`src/rtl/hazard_scoreboard_pkg.sv`:
```
// Shared types and helpers for the hazard scoreboard: counter width, limits and
// the per-register counter step decision.
package hazard_scoreboard_pkg;

  localparam int SB_CNT_W = 2;
  localparam int SB_REG_W = 5;

  typedef logic [SB_CNT_W-1:0] sb_cnt_t;

  localparam sb_cnt_t SB_CNT_MAX = {SB_CNT_W{1'b1}};

  typedef enum logic [1:0] {
    CNT_HOLD = 2'd0,
    CNT_INC  = 2'd1,
    CNT_DEC  = 2'd2
  } cnt_op_e;

  // Simultaneous issue and retire cancel; saturation at either end holds the value.
  function automatic cnt_op_e cnt_op(input logic inc, input logic dec,
                                     input logic at_max, input logic at_zero);
    cnt_op_e op;
    if (inc && !dec && !at_max) begin
      op = CNT_INC;
    end else if (dec && !inc && !at_zero) begin
      op = CNT_DEC;
    end else begin
      op = CNT_HOLD;
    end
    return op;
  endfunction

endpackage

```
`src/rtl/hazard_scoreboard_sb_counter.sv`:
```
// One in-flight write counter for a single architectural register: saturating
// up/down count plus a combinational flag for a retire seen at zero.
module hazard_scoreboard_sb_counter
  import hazard_scoreboard_pkg::*;
#(
  parameter int CNT_W = SB_CNT_W
) (
  input  logic             clk,
  input  logic             rst,
  input  logic             inc,
  input  logic             dec,
  output logic [CNT_W-1:0] cnt,
  output logic             at_max,
  output logic             underflow
);

  localparam logic [CNT_W-1:0] CNT_MAX = {CNT_W{1'b1}};
  localparam logic [CNT_W-1:0] CNT_ONE = CNT_W'(1);

  logic [CNT_W-1:0] cnt_d;
  logic [CNT_W-1:0] cnt_q;
  cnt_op_e          op_s;

  // Next count from the shared step decision.
  always_comb begin
    op_s = cnt_op(inc, dec, cnt_q == CNT_MAX, cnt_q == '0);
    case (op_s)
      CNT_INC: cnt_d = cnt_q + CNT_ONE;
      CNT_DEC: cnt_d = cnt_q - CNT_ONE;
      default: cnt_d = cnt_q;
    endcase
  end

  // Count register.
  always_ff @(posedge clk or negedge rst) begin
    if (!rst) begin
      cnt_q <= '0;
    end else begin
      cnt_q <= cnt_d;
    end
  end

  assign cnt       = cnt_q;
  assign at_max    = (cnt_q == CNT_MAX);
  assign underflow = dec && (cnt_q == '0);

endmodule

```
`src/rtl/hazard_scoreboard.sv`:
```
// Scoreboard of in-flight long-latency writes; stalls decode on unforwardable operands.
// Optional SCOREBOARD_WB_BYPASS_EN lets a last pending write retiring this cycle satisfy decode.
module hazard_scoreboard
  import hazard_scoreboard_pkg::*;
#(
  parameter int NUM_REGS    = 32,
  parameter int CNT_W       = SB_CNT_W,
  parameter int STALL_CNT_W = 32
) (
  input  logic                   clk,
  input  logic                   rst,
  input  logic                   issue_valid,
  input  logic [SB_REG_W-1:0]    issue_rd,
  input  logic                   issue_long,
  input  logic [SB_REG_W-1:0]    rs_1,
  input  logic [SB_REG_W-1:0]    rs_2,
  input  logic                   rs_1_used,
  input  logic                   rs_2_used,
  input  logic                   wb_valid,
  input  logic [SB_REG_W-1:0]    wb_rd,
  output logic                   stall,
  output logic                   issue_fire,
  output logic                   busy,
  output logic                   underflow,
  output logic [STALL_CNT_W-1:0] stall_count
);

  localparam logic [CNT_W-1:0] CNT_ONE = CNT_W'(1);

  logic [CNT_W-1:0]       cnt_s [NUM_REGS];
  logic [NUM_REGS-1:0]    at_max_s;
  logic [NUM_REGS-1:0]    uf_s;
  logic [NUM_REGS-1:0]    nz_s;
  logic                   byp_1_s;
  logic                   byp_2_s;
  logic                   hz_1_s;
  logic                   hz_2_s;
  logic                   ovf_s;
  logic                   stall_s;
  logic                   busy_d;
  logic                   busy_q;
  logic                   underflow_d;
  logic                   underflow_q;
  logic [STALL_CNT_W-1:0] stall_count_d;
  logic [STALL_CNT_W-1:0] stall_count_q;

  // x0 is hardwired and never carries a pending write.
  assign cnt_s[0]    = '0;
  assign at_max_s[0] = 1'b0;
  assign uf_s[0]     = 1'b0;

  for (genvar r = 1; r < NUM_REGS; r++) begin : g_cnt
    hazard_scoreboard_sb_counter #(
      .CNT_W(CNT_W)
    ) u_cnt (
      .clk      (clk),
      .rst      (rst),
      .inc      (issue_fire && issue_long && (issue_rd == SB_REG_W'(r))),
      .dec      (wb_valid && (wb_rd == SB_REG_W'(r))),
      .cnt      (cnt_s[r]),
      .at_max   (at_max_s[r]),
      .underflow(uf_s[r])
    );
  end

  // Operand hazards and WAW overflow from the registered counters.
  always_comb begin
`ifdef SCOREBOARD_WB_BYPASS_EN
    byp_1_s = wb_valid && (wb_rd == rs_1) && (cnt_s[rs_1] == CNT_ONE);
    byp_2_s = wb_valid && (wb_rd == rs_2) && (cnt_s[rs_2] == CNT_ONE);
`else
    byp_1_s = 1'b0;
    byp_2_s = 1'b0;
`endif
    hz_1_s  = rs_1_used && (rs_1 != 5'd0) && (cnt_s[rs_1] != '0) && !byp_1_s;
    hz_2_s  = rs_2_used && (rs_2 != 5'd0) && (cnt_s[rs_2] != '0) && !byp_2_s;
    ovf_s   = issue_valid && issue_long && (issue_rd != 5'd0) && at_max_s[issue_rd];
    stall_s = hz_1_s || hz_2_s || ovf_s;
  end

  assign stall      = stall_s;
  assign issue_fire = issue_valid && !stall_s;

  // Status and performance next-state.
  always_comb begin
    nz_s = '0;
    for (int r = 0; r < NUM_REGS; r++) begin
      nz_s[r] = (cnt_s[r] != '0);
    end
    busy_d      = |nz_s;
    underflow_d = underflow_q || (|uf_s);
    if (stall_s && (stall_count_q != {STALL_CNT_W{1'b1}})) begin
      stall_count_d = stall_count_q + STALL_CNT_W'(1);
    end else begin
      stall_count_d = stall_count_q;
    end
  end

  // Status and performance registers.
  always_ff @(posedge clk or negedge rst) begin
    if (!rst) begin
      busy_q        <= 1'b0;
      underflow_q   <= 1'b0;
      stall_count_q <= '0;
    end else begin
      busy_q        <= busy_d;
      underflow_q   <= underflow_d;
      stall_count_q <= stall_count_d;
    end
  end

  assign busy        = busy_q;
  assign underflow   = underflow_q;
  assign stall_count = stall_count_q;

endmodule

```
`config.mk`:
```
export PLATFORM = asap7
export DESIGN_NAME = hazard_scoreboard
export DESIGN_NICKNAME = d
export VERILOG_FILES = /design/src/rtl/hazard_scoreboard_pkg.sv /design/src/rtl/hazard_scoreboard_sb_counter.sv /design/src/rtl/hazard_scoreboard.sv
export SDC_FILE = /design/constraint.sdc
export NUM_CORES = 1
export LEC_CHECK = 0
export BUFFER_PORTS_ARGS = -buffer_cell BUFx2_ASAP7_75t_R
export CAP_MARGIN = 20
export CORE_UTILIZATION = 46
export CORNER = TC
export DETAILED_ROUTE_END_ITERATION = 10
export GPL_ROUTABILITY_DRIVEN = 0
export HOLD_SLACK_MARGIN = 15.0
export PLACE_DENSITY_LB_ADDON = 0.2
export SETUP_SLACK_MARGIN = 5.0
export SYNTH_ARGS = -nofsm -noshare
export SYNTH_HDL_FRONTEND = slang
export SYNTH_SLANG_ARGS = --single-unit
export TNS_END_PERCENT = 10
```
`constraint.sdc`:
```
# times in ps, capacitances in fF
create_clock -name clk -period 510 [get_ports clk]
set_clock_uncertainty 20 [all_clocks]
set_input_delay 102 -clock clk [delete_from_list [all_inputs] [get_ports clk]]
set_output_delay 102 -clock clk [all_outputs]
set_load 5 [all_outputs]
```
`asap7_excerpts/config.mk`:
```
# Some lines of asap7/config.mk
# A value set with ?= is a default, which the design's own settings replace.
export DONT_USE_CELLS          = *x1p*_ASAP7* *xp*_ASAP7*
export DONT_USE_CELLS          += SDF* ICG*
export MIN_ROUTING_LAYER       ?= M2
export MIN_CLK_ROUTING_LAYER   ?= M4
export MAX_ROUTING_LAYER       ?= M7
```
`asap7_excerpts/tech.lef`:
```
# Some lines of asap7/lef/asap7_tech_1x_201209.lef
LAYER M2
  TYPE ROUTING ;
  DIRECTION HORIZONTAL ;
  WIDTH 0.018 ;
  PITCH 0.045 0.036 ;
END M2
LAYER M3
  TYPE ROUTING ;
  DIRECTION VERTICAL ;
  PITCH 0.036 ;
  WIDTH 0.018 ;
END M3
LAYER M4
  TYPE ROUTING ;
  DIRECTION HORIZONTAL ;
  PITCH 0.048 ;
  WIDTH 0.024 ;
END M4
LAYER M5
  TYPE ROUTING ;
  DIRECTION VERTICAL ;
  PITCH 0.048 ;
  WIDTH 0.024 ;
END M5
LAYER M6
  TYPE ROUTING ;
  DIRECTION HORIZONTAL ;
  PITCH 0.064 ;
  WIDTH 0.032 ;
END M6
LAYER M7
  TYPE ROUTING ;
  DIRECTION VERTICAL ;
  PITCH 0.064 ;
  WIDTH 0.032 ;
  TYPE ROUTING ;
  DIRECTION VERTICAL ;
END M7
# Some lines of asap7/lef/asap7sc7p5t_28_R_1x_220121a.lef
SITE asap7sc7p5t
  CLASS CORE ;
  SIZE 0.054 BY 0.270 ;
END asap7sc7p5t
```
`asap7_excerpts/setRC.tcl`:
```
# Some lines of asap7/setRC.tcl
# kohm/um and fF/um, for estimates until the routed wires are extracted.
set_layer_rc -layer M2 -resistance 4.62311E-02 -capacitance 1.84542E-01
set_layer_rc -layer M3 -resistance 3.63251E-02 -capacitance 1.53955E-01
set_layer_rc -layer M4 -resistance 2.03083E-02 -capacitance 1.89434E-01
set_layer_rc -layer M5 -resistance 1.93005E-02 -capacitance 1.71593E-01
set_layer_rc -layer M6 -resistance 1.18619E-02 -capacitance 1.76146E-01
set_layer_rc -layer M7 -resistance 1.25311E-02 -capacitance 1.47030E-01
set_wire_rc -signal -resistance 3.23151E-02 -capacitance 1.73323E-01
set_wire_rc -clock -resistance 5.13971E-02 -capacitance 1.44549E-01
```
`asap7_excerpts/cells.lib`:
```
/* An excerpt, not the whole library; the values are those that the flow read. Cells: for some kinds
   of gate, the type with the most total area after synthesis (run 1). Some cells of the worst setup
   path after layout (run 1) are included. Some of that path's arcs have their delay table, with
   only the index points near the path's slews and loads. Of an arc's conditions, only those that
   set its delay on the path are kept. All files have the units and conditions of the first.
   Everything else is left out. */
/* asap7/lib/NLDM/asap7sc7p5t_INVBUF_RVT_TT_nldm_220122.lib.gz */
library (asap7sc7p5t_INVBUF_RVT_TT_nldm_211120) {
  delay_model : table_lookup;
  capacitive_load_unit (1,ff);
  leakage_power_unit : "1pW";
  time_unit : "1ps";
  voltage_unit : "1V";
  nom_temperature : 25;
  nom_voltage : 0.7;
  operating_conditions (PVT_0P7V_25C) {
    process : 1;
    temperature : 25;
    voltage : 0.7;
  }
  lu_table_template (delay_template_7x7_x1) {
    variable_1 : input_net_transition;
    variable_2 : total_output_net_capacitance;
  }
  cell (BUFx3_ASAP7_75t_R) {
    area : 0.08748;
    pin (Y) {
      direction : output;
      function : "A";
      timing () {
        related_pin : "A";
        timing_sense : positive_unate;
        timing_type : combinational;
        cell_rise (delay_template_7x7_x1) {
          index_1 ("5, 10, 20, 40, 80");
          index_2 ("1.44, 2.88, 5.76");
          values ( \
            "15.3359, 17.743, 21.9643", \
            "17.108, 19.5031, 23.7218", \
            "20.3993, 22.7706, 26.961", \
            "25.6271, 28.069, 32.3295", \
            "32.6833, 35.2581, 39.5581" \
          );
        }
      }
    }
    pin (A) {
      direction : input;
      capacitance : 0.62959;
      rise_capacitance : 0.62959;
      fall_capacitance : 0.629566;
    }
  }
  cell (INVx1_ASAP7_75t_R) {
    area : 0.04374;
    leakage_power () {
      value : 51.1588;
    }
    pin (Y) {
      direction : output;
      function : "!A";
    }
    pin (A) {
      direction : input;
      capacitance : 0.619928;
      rise_capacitance : 0.619928;
      fall_capacitance : 0.619647;
    }
  }
}
/* asap7/lib/NLDM/asap7sc7p5t_OA_RVT_TT_nldm_211120.lib.gz */
library (asap7sc7p5t_OA_RVT_TT_nldm_211120) {
  lu_table_template (delay_template_7x7_x1) {
    variable_1 : input_net_transition;
    variable_2 : total_output_net_capacitance;
  }
  cell (OA211x2_ASAP7_75t_R) {
    area : 0.11664;
    pin (Y) {
      direction : output;
      function : "(A1 * B * C) + (A2 * B * C)";
      timing () {
        related_pin : "B";
        timing_sense : positive_unate;
        timing_type : combinational;
        when : "(A1 * A2 * C)";
        cell_fall (delay_template_7x7_x1) {
          index_1 ("10, 20, 40");
          index_2 ("1.44, 2.88");
          values ( \
            "36.8354, 40.8781", \
            "40.1358, 44.159", \
            "47.7278, 51.6978" \
          );
        }
      }
    }
    pin (A1) {
      direction : input;
      capacitance : 0.488092;
      rise_capacitance : 0.483123;
      fall_capacitance : 0.488092;
    }
    pin (A2) {
      direction : input;
      capacitance : 0.516908;
      rise_capacitance : 0.516651;
      fall_capacitance : 0.516908;
    }
    pin (B) {
      direction : input;
      capacitance : 0.393812;
      rise_capacitance : 0.393812;
      fall_capacitance : 0.387549;
    }
    pin (C) {
      direction : input;
      capacitance : 0.404454;
      rise_capacitance : 0.404454;
      fall_capacitance : 0.395856;
    }
  }
}
/* asap7/lib/NLDM/asap7sc7p5t_SEQ_RVT_TT_nldm_220123.lib */
library (asap7sc7p5t_SEQ_RVT_TT_nldm_220123) {
  lu_table_template (delay_template_7x7) {
    variable_1 : input_net_transition;
    variable_2 : total_output_net_capacitance;
  }
  cell (DFFASRHQNx1_ASAP7_75t_R) {
    area : 0.37908;
    leakage_power () {
      value : 288.555;
    }
    pin (QN) {
      direction : output;
      function : "IQN";
      timing () {
        related_pin : "CLK";
        timing_sense : non_unate;
        timing_type : rising_edge;
        cell_rise (delay_template_7x7) {
          index_1 ("20, 40");
          index_2 ("1.44, 2.88, 5.76, 11.52");
          values ( \
            "61.5683, 70.0939, 84.197, 108.496", \
            "67.1315, 75.668, 89.7751, 114.05" \
          );
        }
      }
    }
    pin (CLK) {
      direction : input;
      capacitance : 0.462899;
      rise_capacitance : 0.462899;
      fall_capacitance : 0.461096;
    }
    pin (D) {
      direction : input;
      capacitance : 0.561679;
      rise_capacitance : 0.561679;
      fall_capacitance : 0.558755;
    }
    pin (RESETN) {
      direction : input;
      capacitance : 0.73979;
      rise_capacitance : 0.73979;
      fall_capacitance : 0.737324;
    }
    pin (SETN) {
      direction : input;
      capacitance : 1.07945;
      rise_capacitance : 1.07724;
      fall_capacitance : 1.07945;
    }
    ff (IQN,IQNN) {
      clear : "!SETN";
      clocked_on : "CLK";
      next_state : "!D";
      preset : "!RESETN";
    }
  }
}
/* asap7/lib/NLDM/asap7sc7p5t_SIMPLE_RVT_TT_nldm_211120.lib.gz */
library (asap7sc7p5t_SIMPLE_RVT_TT_nldm_211120) {
  lu_table_template (delay_template_7x7_x1) {
    variable_1 : input_net_transition;
    variable_2 : total_output_net_capacitance;
  }
  cell (NOR2x1_ASAP7_75t_R) {
    area : 0.08748;
    pin (Y) {
      direction : output;
      function : "(!A * !B)";
      timing () {
        related_pin : "B";
        timing_sense : negative_unate;
        timing_type : combinational;
        cell_rise (delay_template_7x7_x1) {
          index_1 ("20, 40");
          index_2 ("0.72, 1.44, 2.88");
          values ( \
            "12.2779, 15.8252, 21.623", \
            "15.6756, 20.4139, 27.8606" \
          );
        }
      }
    }
    pin (A) {
      direction : input;
      capacitance : 1.00136;
      rise_capacitance : 0.963743;
      fall_capacitance : 1.00136;
    }
    pin (B) {
      direction : input;
      capacitance : 1.01718;
      rise_capacitance : 1.01718;
      fall_capacitance : 1.01471;
    }
  }
  cell (OR3x1_ASAP7_75t_R) {
    area : 0.08748;
    leakage_power () {
      value : 98.7865;
    }
    pin (Y) {
      direction : output;
      function : "(A) + (B) + (C)";
      timing () {
        related_pin : "A";
        timing_sense : positive_unate;
        timing_type : combinational;
        cell_fall (delay_template_7x7_x1) {
          index_1 ("10, 20, 40");
          index_2 ("0.72, 1.44, 2.88");
          values ( \
            "26.7856, 30.3813, 36.3023", \
            "29.6559, 33.2429, 39.1567", \
            "35.1281, 38.7962, 44.7739" \
          );
        }
      }
    }
    pin (A) {
      direction : input;
      capacitance : 0.591509;
      rise_capacitance : 0.591509;
      fall_capacitance : 0.589412;
    }
    pin (B) {
      direction : input;
      capacitance : 0.553062;
      rise_capacitance : 0.541743;
      fall_capacitance : 0.553062;
    }
    pin (C) {
      direction : input;
      capacitance : 0.553348;
      rise_capacitance : 0.540973;
      fall_capacitance : 0.553348;
    }
  }
}
```
# Yosys cells after proc, flatten, opt, wreduce, memory -nomap -nowiden
# Index checks and enable logic that the tools add are counted.
# Widths: inputs -> output; s select.
[totals]
ff_bits = 96
in_bits = 27
output_inout_bits = 36
elab_cells = 814
[classes]
add_sub_neg = 63
magnitude_cmp = 3
n_eq_ne = 156
n_mux = 101
bitwise_logic = 2
n_reduce_logical = 455
[op_table]
columns = ["op", "n"]
rows = [
  ["$logic_and 1x1->1", 227],
  ["$eq 5x5->1 const B", 32],
  ["$mux 2", 66],
  ["$reduce_bool 2->1", 64],
  ["$logic_not 1->1", 125],
  ["$eq 2x2->1 const B", 62],
  ["$pmux 2 s2", 31],
  ["$eq 5x4->1 const B", 16],
  ["$add 2x1->2 const B", 31],
  ["$eq 2x1->1 const B", 31],
  ["$logic_not 2->1", 31],
  ["$reduce_or 31->1", 2],
  ["$sub 2x1->2 const B", 31],
  ["$eq 5x3->1 const B", 8],
  ["$add 32x1->32 const B", 1],
  ["$ne 32x32->1 const B", 1],
  ["$bmux 2 s5", 2],
  ["$eq 5x2->1 const B", 4],
  ["$reduce_bool 5->1", 3],
  ["$ge 6x6->1 const B", 2],
  ["$not 5->6", 2],
  ["$eq 5x1->1 const B", 2],
  ["$lt 5x6->1 const B", 1],
  ["$bmux 1 s5", 1],
  ["other kinds (2)", 4],
]

# Depth between registers and ports, before layout
# Gate-level depths: netlist (run 1).
[logic_depth]
depth_word = 19
mapped_depth = 13

# By module
# A second synthesis (run 1) with hierarchy kept.
[unflattened]
cells_unflattened = 1012
hier_area_um2 = 124.819
[by_module_without_submodules]
columns = ["module", "instances", "cells_each", "area_each_um2"]
rows = [
  ["hazard_scoreboard_sb_counter", 31, 17, 2.245],
  ["hazard_scoreboard", 1, 485, 55.214],
]

# Least setup slack after synthesis (run 1)
# No wires, ideal clock.
[synth_timing]
kind = "input port to flip-flop"
start = "input rs_2[0]"
end = "register g_cnt[2].u_cnt.cnt_q[0]"
setup_ps = 19.0
arrival_ps = 471.0
path_slack_ps = 0.1
path_stages = 12
path_buffers = 3
path_cell_list = "BUFx6f -> BUFx12f -> NAND3x1 -> OA211x2 -> OR3x1 -> OA211x2 -> OA211x2 -> OR5x1 -> BUFx3 -> OR3x1 -> XOR2x2 -> AO211x2"
[synth_between]
elab_chain_cells = 19
elab_cells_between_ends = 25
[synth_rtl]
columns = ["element", "line_no", "source"]
rows = [
  ["start, declared", "hazard_scoreboard.sv:16", "input logic [SB_REG_W-1:0] rs_2,"],
  ["$not 5->6 (not written as such)", "hazard_scoreboard.sv:76", "hz_2_s = rs_2_used && (rs_2 != 5'd0) && (cnt_s[rs_2] != '0) && !byp_2_s;"],
  ["$bmux 2 s5", "hazard_scoreboard.sv:76", ""],
  ["$mux 2 (not written as such) (2 in a row)", "hazard_scoreboard.sv:76", ""],
  ["$reduce_bool 2->1", "hazard_scoreboard.sv:76", ""],
  ["$logic_and 1x1->1 *", "hazard_scoreboard.sv:76", ""],
  ["$logic_or 1x1->1 * (2 in a row)", "hazard_scoreboard.sv:78", "stall_s = hz_1_s || hz_2_s || ovf_s;"],
  ["$logic_not 1->1 *", "hazard_scoreboard.sv:82", "assign issue_fire = issue_valid && !stall_s;"],
  ["$logic_and 1x1->1 *", "hazard_scoreboard.sv:82", ""],
  ["$logic_and 1x1->1 * (2 in a row)", "hazard_scoreboard.sv:58", ".inc (issue_fire && issue_long && (issue_rd == SB_REG_W'(r))),"],
  ["$logic_not 1->1", "hazard_scoreboard_pkg.sv:24", "end else if (dec && !inc && !at_zero) begin"],
  ["$logic_and 1x1->1 (2 in a row)", "hazard_scoreboard_pkg.sv:24", ""],
  ["$mux 2", "hazard_scoreboard_pkg.sv:24", ""],
  ["$mux 2 *", "hazard_scoreboard_pkg.sv:22", "if (inc && !dec && !at_max) begin"],
  ["$eq 2x2->1 or $eq 2x1->1 (tied branches)", "hazard_scoreboard_sb_counter.sv:27", "case (op_s)"],
  ["$pmux 2 s2 or $reduce_bool 2->1 (tied branches)", "--", ""],
  ["end signal, assigned", "hazard_scoreboard_sb_counter.sv:39", "cnt_q <= cnt_d;"],
  ["end, declared", "hazard_scoreboard_sb_counter.sv:21", "logic [CNT_W-1:0] cnt_q;"],
]
# Mark *: on every way between the ends. The rest lies on a longest branch, timed or not. The select of a mux whose other input is x is not followed.
# A chain may end at the register's enable or synchronous reset.

# Final worst setup path (run 1)
[layout_timing]
start = "register g_cnt[27].u_cnt.cnt_q[1]"
end = "output issue_fire"
[layout_between]
elab_chain_cells = 9
elab_cells_between_ends = 18
[layout_rtl]
columns = ["element", "line_no", "source"]
rows = [
  ["start, declared", "hazard_scoreboard_sb_counter.sv:21", ""],
  ["start signal, assigned", "hazard_scoreboard_sb_counter.sv:39", ""],
  ["$bmux 2 s5, on equally long branches", "hazard_scoreboard.sv:75, hazard_scoreboard.sv:76", ""],
  ["$mux 2, on equally long branches (2 in a row)", "hazard_scoreboard.sv:75, hazard_scoreboard.sv:76", ""],
  ["$reduce_bool 2->1, on equally long branches", "hazard_scoreboard.sv:75, hazard_scoreboard.sv:76", ""],
  ["$logic_and 1x1->1, on equally long branches", "hazard_scoreboard.sv:75, hazard_scoreboard.sv:76", ""],
  ["$logic_or 1x1->1", "hazard_scoreboard.sv:78", ""],
  ["$logic_or 1x1->1 *", "hazard_scoreboard.sv:78", ""],
  ["$logic_not 1->1 *", "hazard_scoreboard.sv:82", ""],
  ["$logic_and 1x1->1 *", "hazard_scoreboard.sv:82", ""],
  ["end, declared", "hazard_scoreboard.sv:22", "output logic issue_fire,"],
]
# Marked as above.

# Use of the excerpt's cells after synthesis (run 1)
[synth_cell_usage]
columns = ["cell_type", "n", "total_area_um2"]
rows = [
  ["DFFASRHQNx1", 96, 36.392],
  ["OR3x1", 59, 5.161],
  ["INVx1", 114, 4.986],
  ["OA211x2", 33, 3.849],
  ["NOR2x1", 23, 2.012],
  ["BUFx3", 8, 0.700],
  ["types not in the excerpt (33)", 542, 59.851],
  ["total", 875, 112.951],
]

# Worst setup path after layout (run 1), arc by arc
# Extracted parasitics: loads include the wires, and delays are computed at the effective capacitance, not at the whole load.
[layout_launch]
kind = "flip-flop to output port"
launch_clock_arrival_ps = 70.1
[layout_arcs]
columns = ["cell_type", "pins", "edge_in_out", "wire_delay_in_ps", "input_slew_ps", "load_cap_fF", "arc_delay_ps", "out_arrival_ps"]
rows = [
  ["DFFASRHQNx1", "CLK -> QN", "rise -> rise", 0.0, 34.8, 4.39, 81.2, 151.2],
  ["BUFx3", "A -> Y", "rise -> rise", 1.1, 54.4, 1.45, 28.2, 180.4],
  ["NAND3x1", "A -> Y", "rise -> fall", 0.1, 10.4, 0.52, 8.0, 188.5],
  ["OA211x2", "B -> Y", "fall -> fall", 0.0, 10.1, 0.71, 34.8, 223.4],
  ["OR3x1", "B -> Y", "fall -> fall", 0.1, 12.9, 0.65, 28.9, 252.3],
  ["OA211x2", "B -> Y", "fall -> fall", 0.1, 11.3, 0.64, 35.0, 287.4],
  ["OA211x2", "A2 -> Y", "fall -> fall", 0.0, 12.7, 2.41, 36.2, 323.7],
  ["OR3x1", "A -> Y", "fall -> fall", 0.3, 19.0, 2.60, 37.5, 361.5],
  ["NOR2x1", "B -> Y", "fall -> rise", 0.4, 25.2, 0.64, 12.7, 374.6],
  ["BUFx3", "A -> Y", "rise -> rise", 0.0, 14.6, 5.23, 24.2, 398.9],
]
[layout_path_end]
arrival_ps = 399.3
required_ps = 388.0
path_slack_ps = -11.3

==> results of run 1 <==
cell usage in the layout (no fill, tap or decap), drive strengths merged, types with 29 or more instances in the layout:
master and n:
AOI21 29, BUF 221, OR3 59, DFFASRHQN 96
OR4 29, AND3 45, OR2 33, OAI21 40
OA211 33, AND2 39, AO21 42, NAND2 40
TIEHI 96, INV 117
power by group:
part | leakage, uW | total (uW) | switching (uW) | internal [uW]
Sequential | 0.0159 | 256 | 38.6 | 218
Combinational | 0.0997 | 339 | 176 | 163
Clock | 0.00220 | 138 | 94.5 | 43.4
Total | 0.118 | 734 | 309 | 424
worst max-delay path, stage by stage, from the launching register on:
cell and delay (ps):
DFFASRHQNx1 81, BUFx3 28, NAND3x1 8, OA211x2 35, OR3x1 29, OA211x2 35
OA211x2 36, OR3x1 38, NOR2x1 13, BUFx3 24
kinds of logic after synthesis:
logic type                synth area share
and+or+nand+nor                     0.2961
other                            0.0003872
xor gates and xnor gates           0.05538
buffers and inverters              0.09113
DFF                                 0.3222
AOI/OAI and AO/OA                   0.2348
flip-flops by register name (all words and copies together) (netlist names):
name / cells
underflow: 1
g_cnt.u_cnt.cnt: 62
busy: 1
stall_count: 32
per-stage QoR:
| step | worst slack [ps] | hold WS, ps | area (um2) |
|---|---|---|---|
| after floorplan | 3.945 | 41.75 | 117.1 |
| after global placement | -15.19 | 45.24 | 128.2 |
| after detailed placement | -17.70 | 46.63 | 128.2 |
| after CTS | -8.859 | 28.33 | 136.2 |
| after global routing | -22.76 | 25.37 | 136.8 |
| final | -11.31 | 24.21 | 136.8 |
final timing paths:
path                                              from                endpoint  slack, ps  depth (start not counted)
worst max-delay path            g_cnt[27].u_cnt.cnt[1]              issue_fire        -11                          9
worst min-delay path                               rst   g_cnt[8].u_cnt.cnt[0]         24                          1
worst min register to register         stall_count[19]         stall_count[19]         45                          1
min in group clk                       stall_count[19]         stall_count[19]         45                          1
worst max register to register  g_cnt[27].u_cnt.cnt[1]  g_cnt[22].u_cnt.cnt[0]          7                         12
max in group asynchronous                          rst         stall_count[18]        342                          2
layer usage:
metal  track usage  wire (um)
M3          0.2377       1465
M5         0.02398         65
M4         0.03209        363
M6               0          3
M7               0          0
M2          0.2666       1030
repair_timing:
action                     4_1_cts  5_1_grt
setup buffers                   57        6
pin swaps                        6        6
gates resized for setup          2        0
setup endpoints to repair        2        2
area by class of cell:
type | count | area, um2
Timing Repair Buffer | 212 | 19.07
Clock inverter | 7 | 1.677
Clock buffer | 9 | 0.9185
Fill cell | 1337 | 103.4
Tap cell | 114 | 3.324
Inverter | 114 | 4.986
Multi-Input combinational cell | 601 | 66.22
Tie cell | 96 | 4.199
Sequential cell | 96 | 36.39
==> flow_summary.json, run 1 <==
{
  "rows": 57,
  "portBuffers": 62,
  "path_clk_slew_ps": 35,
  "p_total_uw": 733.6,
  "wl_per_cell_um": 2.345,
  "yosysMostFrequentCell": "INVx1",
  "clk_path_buf_depth": 2,
  "period_needed_ps": 521.3,
  "netlist.area_leader.share": 0.3222,
  "postLayoutCoreUtil": 0.5695,
  "cts_root_buffer": "BUFx4",
  "synthArstFlopShare": 1.000,
  "tightestPinTransition_ps": 183.1,
  "cts_buffers": 9,
  "dr_total_vias": 9468,
  "initial_utilization": 0.4703,
  "via_per_inst": 7.580,
  "n_antenna_cell": 0,
  "synthFlopType": "DFFASRHQNx1",
  "core-area_um2": 240.2,
  "ioPinCount": 63,
  "end_kind": "output port",
  "ant_nets": 0,
  "die_w_um": 17.67,
  "setup_viol": 2,
  "cts_hold_buf": 0,
  "worstPathRequired_ps": 388,
  "ys_seq_area_frac": 0.3222,
  "arrival_ps": 399,
  "ys_ff_latch": 96,
  "insertion_delay_ps": 71,
  "yosysWarnings": 1,
  "final_nets": 1157,
  "drc": 0,
  "setup_slack_ps": -11.31,
  "power.leakage_uw": 0.1179,
  "synth_cell_types": 39,
  "grt_pass1_wl_mm": 4.464,
  "post-dp-hpwl_mm": 2.273,
  "grt_start_max_net_pins": 52,
  "drtIter0Drc": 270,
  "crit_type": "reg -> out",
  "crit_path_start_kind": "flip-flop",
  "postSynthCellCount": 875,
  "slew_headroom": 0.4280,
  "hold_path.class": "in -> async",
  "violations": "negative setup slack",
  "synthesis.area_um2": 113.0,
  "timing.final.crit_share": 1.022,
  "grt_pass1_vias": 8510,
  "post_route_cells_drive_above_1_share": 0.3736,
  "grt_usage": 0.1150,
  "syn_area_per_cell_um2": 0.1291,
  "cts_sinks": 96,
  "cts_tree": "done",
  "stdcell_count": 1249,
  "first_pass_iters": 4,
  "drt_wl_total_mm": 2.929,
  "h-tree-depth": 3,
  "drv_slew": 0,
  "crit_fanout": 4,
  "grt_overflow_total": 0,
  "drv_cap": 0,
  "fp.dieH_um": 17.67,
  "place_inst": 1171,
  "synth_common_cells": "INVx1 (114), DFFASRHQNx1 (96), OR3x1 (59), BUFx2 (50), AND3x1 (45)",
  "area_delta_synth_final_pct": 21.11,
  "hold_viol_final": 0,
  "rsz0062_at_grt": "true",
  "ir_drop_mv": 2.789,
  "clock.fmax_mhz": 1918,
  "synth_area_leaders": "DFFASRHQNx1 (32%), OR3x1 (4.6%), INVx1 (4.4%)",
  "finalSetupTns_ps": -18.11,
  "powerDensity_mw_per_mm2": 5363,
  "status": "finished, violations left",
  "dieArea_um2": 312.2,
  "synth_area_leader_cell": "DFFASRHQNx1"
}
Power figures use the tool's default switching activity.
==> run 2, diff against run 1 <==
- SKIP_CTS_REPAIR_TIMING: not set -> 1
- clock period: 510 -> 580 ps (I/O delays scaled with it)
==> run 2 against run 1 <==
The run now ends clean. Register-to-register slack gained 56 ps. Combinational power decreased by 32%. Die area stayed put. First-iteration DRC count is 15% lower. Worst hold slack improved by 20 ps. Clock power is 11% lower. Via count is 5.2% lower. Critical path depth rose by 1. Sequential power shrank 4%. Critical path type is now in -> out. Critical endpoint unchanged.
==> flow_summary.json, run 2 (synthesis gave the netlist of run 1 again) <==
{
  "critPathBufInv": 4,
  "powerDensity_mw_per_mm2": 4755,
  "die_w_um": 17.67,
  "worstPathRequired_ps": 444,
  "max_stage_delay_ps": 47,
  "finalSetupTns_ps": 0,
  "fp.dieH_um": 17.67,
  "grt_usage": 0.1092,
  "cts_buffers": 9,
  "hold_path_startpoint": "stall_count[19]",
  "r2r_slack_ps": 63,
  "post-place-ws_ps": 17.06,
  "end_kind": "output port",
  "dpl_cell_area_um2": 123.3,
  "crit_fanout": 12,
  "drtIter0Drc": 230,
  "tightestPinTransition_ps": 242.1,
  "crit_type": "in -> out",
  "r2r_end": "g_cnt[22].u_cnt.cnt[0]",
  "ir_drop_mv": 2.579,
  "path_delay_family": "buffers and inverters",
  "via_per_inst": 7.863,
  "drv_slew": 0,
  "initial_utilization": 0.4703,
  "ant_nets": 0,
  "cp_cell_sequence": "BUFx2 -> INVx1 -> OA211x2 -> OR3x1 -> AND5x1 -> AOI221x1 -> BUFx3 -> OR3x1 -> NOR2x1 -> BUFx2",
  "n_antenna_cell": 0,
  "final_nets": 1050,
  "drc": 0,
  "setup_viol": 0,
  "cts_sinks": 96,
  "core-area_um2": 240.2,
  "slowest_stage": "INVx1",
  "drv_cap": 0,
  "insertion_delay_ps": 70,
  "hold_end": "stall_count[19]",
  "nFillCells": 1359,
  "mostFrequentLayoutCell": "INVx1",
  "hold_path.class": "reg -> reg",
  "hold_depth": 1,
  "status": "finished, final reports clean",
  "cts_tree": "done",
  "multi_input_area_um2": 66.22,
  "path_clk_slew_ps": 33,
  "grt_start_max_net_pins": 66,
  "slew_headroom": 0.2435,
  "dieArea_um2": 312.2,
  "portBuffers": 62,
  "rows": 57,
  "grt_pass1_wl_mm": 4.209,
  "power.leakage_uw": 0.09928,
  "final_cell_mix": "INVx1 (114), DFFASRHQNx1 (96), TIEHIx1 (96)",
  "regArea_um2": 36.39,
  "post-dp-hpwl_mm": 2.164,
  "first_pass_iters": 6,
  "hold_viol_final": 0,
  "rsz0062_at_grt": "false",
  "clk_path_buf_depth": 2,
  "arrival_ps": 421,
  "crit_path_start_kind": "input pin",
  "grt_overflow_total": 0,
  "grt_pass1_vias": 7798,
  "period_needed_ps": 557.4,
  "post_route_cells_drive_above_1_share": 0.3084,
  "area_delta_synth_final_pct": 11.36,
  "drt_wl_total_mm": 2.815,
  "dr_total_vias": 8979,
  "wl_per_cell_um": 2.465,
  "h-tree-depth": 3,
  "fin_area_um2": 125.8,
  "r2r_start": "g_cnt[27].u_cnt.cnt[1]",
  "timing.final.crit_share": 0.9611,
  "largest_reg_flops": 62,
  "cts_root_buffer": "BUFx4",
  "setup_slack_ps": 22.59,
  "clock.fmax_mhz": 1794,
  "ioPinCount": 63,
  "r2r_cells": 10
}
## run 2: layer usage
metal	GRT usage	routed length [um]	vias up
M5	0.02253	53	2
M7	0	0	-
M6	0	3	0
M2	0.2589	1033	5023
M4	0.02955	345	43
M1	-	-	3275
M3	0.2216	1380	636
## run 2: worst max-delay path by stage
stage / from / endpoint / cells past startpoint
2_1_floorplan: issue_rd[3] / issue_fire / 10
3_3_place_gp: rs_2[0] / g_cnt[22].u_cnt.cnt[0] / 12
3_5_place_dp: rs_2[0] / g_cnt[26].u_cnt.cnt[0] / 12
4_1_cts: g_cnt[23].u_cnt.cnt[1] / issue_fire / 9
5_1_grt: issue_rd[0] / issue_fire / 10
6_report: issue_rd[0] / issue_fire / 10
## run 2: metrics by stage
step	util	hold WS, ps	power [uW]	std cells
2_1_floorplan	-	41.75	427.7	970
3_3_place_gp	0.5134	44.86	475.1	1120
3_5_place_dp	0.5134	45.67	476.1	1120
4_1_cts	0.5210	43.91	595.8	1136
5_1_grt	0.5237	47.27	617.3	1142
6_report	0.5237	44.25	598.1	1142
## run 2: layout make-up
type | count | share of cell area
Tap cell | 114 | 0.02643
Tie cell | 96 | 0.03338
Inverter | 114 | 0.03964
Clock inverter | 6 | 0.005680
Multi-Input combinational cell | 601 | 0.5265
Clock buffer | 10 | 0.008925
Sequential cell | 96 | 0.2893
Timing Repair Buffer | 105 | 0.07013
## run 2: worst reg2reg max path, stage delays in order (launching register included)
cell	delay (ps)
DFFASRHQNx1	102
NAND3x1	20
OA211x2	39
OR3x1	28
OA211x2	35
OA211x2	40
OR5x1	78
BUFx6f	37
OR4x1	48
OA21x2	22
XOR2x2	32
## run 2: power breakdown
| group | internal, uW | leakage [uW] | switching [uW] |
|---|---|---|---|
| Combinational | 105 | 0.0810 | 124 |
| Clock | 43.1 | 0.00233 | 80.2 |
| Sequential | 192 | 0.0159 | 53.2 |
==> run 3, diff against run 2 <==
- CELL_PAD_IN_SITES_DETAIL_PLACEMENT: not set -> 2
- CELL_PAD_IN_SITES_GLOBAL_PLACEMENT: not set -> 2
- CORE_UTILIZATION: 46 -> 41
- RECOVER_POWER: not set -> 25
==> run 3 against run 2 <==
Final cell count increased by 1.1%. Worst hold slack better by 2.0 ps. Largest power group unchanged. Clock-buffer cell count up 3. Worst setup slack got worse by 5.3 ps. Register-to-register slack better by 2 ps. Routed wire length grew 15%.
==> flow_summary.json, run 3 (synthesis gave the netlist of run 1 again) <==
{
  "cts_buffers": 9,
  "arrival_ps": 427,
  "path_clk_slew_ps": 29,
  "r2r_cells": 11,
  "fin_area_um2": 126.5,
  "final_cell_mix": "INVx1 (114), DFFASRHQNx1 (96), TIEHIx1 (96)",
  "core-area_um2": 272.2,
  "rsz0062_at_grt": "false",
  "finalSetupTns_ps": 0,
  "slew_headroom": 0.01124,
  "grt_start_max_net_pins": 67,
  "cts_tree": "done",
  "dr_total_vias": 9073,
  "cts_root_buffer": "BUFx4",
  "use_m4": 0.02080,
  "timing.final.crit_share": 0.9703,
  "postLayoutCoreUtil": 0.4650,
  "end_kind": "output port",
  "power.leakage_uw": 0.1002,
  "h-tree-depth": 3,
  "drtIter0Drc": 226,
  "fp.dieH_um": 18.60,
  "insertion_delay_ps": 69,
  "die_w_um": 18.60,
  "p_total_uw": 607.3,
  "area_delta_synth_final_pct": 12.03,
  "mostFrequentLayoutCell": "INVx1",
  "m3_usage": 0.2415,
  "crit_path_start_kind": "input pin",
  "setup_viol": 0,
  "drt_wl_total_mm": 3.226,
  "largest_reg_flops": 62,
  "r2r_slack_ps": 65,
  "busiest_layer": "M2",
  "crit_type": "in -> out",
  "crit_fanout": 8,
  "clk_path_buf_depth": 2,
  "clock.fmax_mhz": 1777,
  "hold_path.class": "reg -> reg",
  "powerDensity_mw_per_mm2": 4799,
  "post-dp-hpwl_mm": 2.577,
  "dieArea_um2": 345.8,
  "drv_slew": 0,
  "period_needed_ps": 562.8,
  "grt_usage": 0.1124,
  "rows": 61,
  "dpl_cell_area_um2": 124.1,
  "drv_cap": 0,
  "drc": 0,
  "ant_nets": 0,
  "nFillCells": 1813,
  "ir_drop_mv": 2.953,
  "grt_overflow_total": 0,
  "portBuffers": 62,
  "initial_utilization": 0.4150,
  "fin_hold_ws_ps": 46.29,
  "cts_sinks": 96,
  "status": "finished, final reports clean",
  "grt_pass1_vias": 8351,
  "ioPinCount": 63,
  "hold_depth": 1,
  "tightestPinTransition_ps": 316.4,
  "final_nets": 1055,
  "wl_per_cell_um": 2.793,
  "hold_viol_final": 0,
  "grt_pass1_wl_mm": 4.799,
  "worstPathRequired_ps": 444,
  "via_per_inst": 7.855,
  "post_route_cells_drive_above_1_share": 0.3117,
  "m2_usage": 0.2654,
  "first_pass_iters": 4,
  "n_antenna_cell": 0
}
==> run 3: changes by cell type in the layout (fill, tap and decap cells not counted) <==
cell / before / now
INVx3: 0 / 2
INVx5: 1 / 0
INVx8: 2 / 0
BUFx8: 0 / 1
BUFx10: 1 / 3
BUFx2: 61 / 62
BUFx3: 35 / 39
INVx6: 2 / 0
==> run 3: final cells by class <==
class                   instances  area, um2  area share
flip-flops and latches         96      36.39      0.2876
well taps                     122      3.558     0.02811
clock buffers                  13      1.706     0.01348
tie cells                      96      4.199     0.03318
clock inverters                 3     0.2333    0.001844
repair buffers                110      9.244     0.07305
inverters                     114      4.986     0.03941
multi-input cells             601      66.22      0.5233
==> run 3: worst max-delay path, stage by stage <==
cell,delay [ps]
BUFx2,26
NAND2x1,40
OR5x1,36
AND3x1,24
AND5x1,42
AOI221x1,27
BUFx3,29
OR3x1,38
NOR2x1,15
BUFx2,29
==> run 3: path summary, 6_finish.rpt <==
kind                                        start                     end
max                                   issue_rd[0]              issue_fire
min                        g_cnt[22].u_cnt.cnt[1]  g_cnt[22].u_cnt.cnt[1]
max reg2reg                g_cnt[23].u_cnt.cnt[0]   g_cnt[7].u_cnt.cnt[1]
min reg2reg                g_cnt[22].u_cnt.cnt[1]  g_cnt[22].u_cnt.cnt[1]
max in group asynchronous                     rst   g_cnt[8].u_cnt.cnt[0]
min in group asynchronous                     rst         stall_count[14]
==> run 3: layer usage <==
| metal | wire (um) | part of all wire | vias to the layer above |
|---|---|---|---|
| M1 | - | - | 3285 |
| M2 | 1294 | 0.40 | 5271 |
| M3 | 1654 | 0.51 | 482 |
| M4 | 241 | 0.075 | 35 |
| M5 | 36 | 0.011 | 0 |
| M6 | 0 | 0 | 0 |
| M7 | 0 | 0 | - |
==> run 3: through the flow <==
step / cells / worst slack, ps
2_1_floorplan: 970 / 51.72
6_report: 1155 / 17.25
4_1_cts: 1150 / 12.31
3_3_place_gp: 1134 / 18.20
3_5_place_dp: 1134 / 12.83
5_1_grt: 1155 / 8.511
==> run 3: power by group <==
part           switching [uW]  total, uW  internal (uW)
registers                56.0        248            192
logic                     127        233            106
clock network            68.6        126           57.6
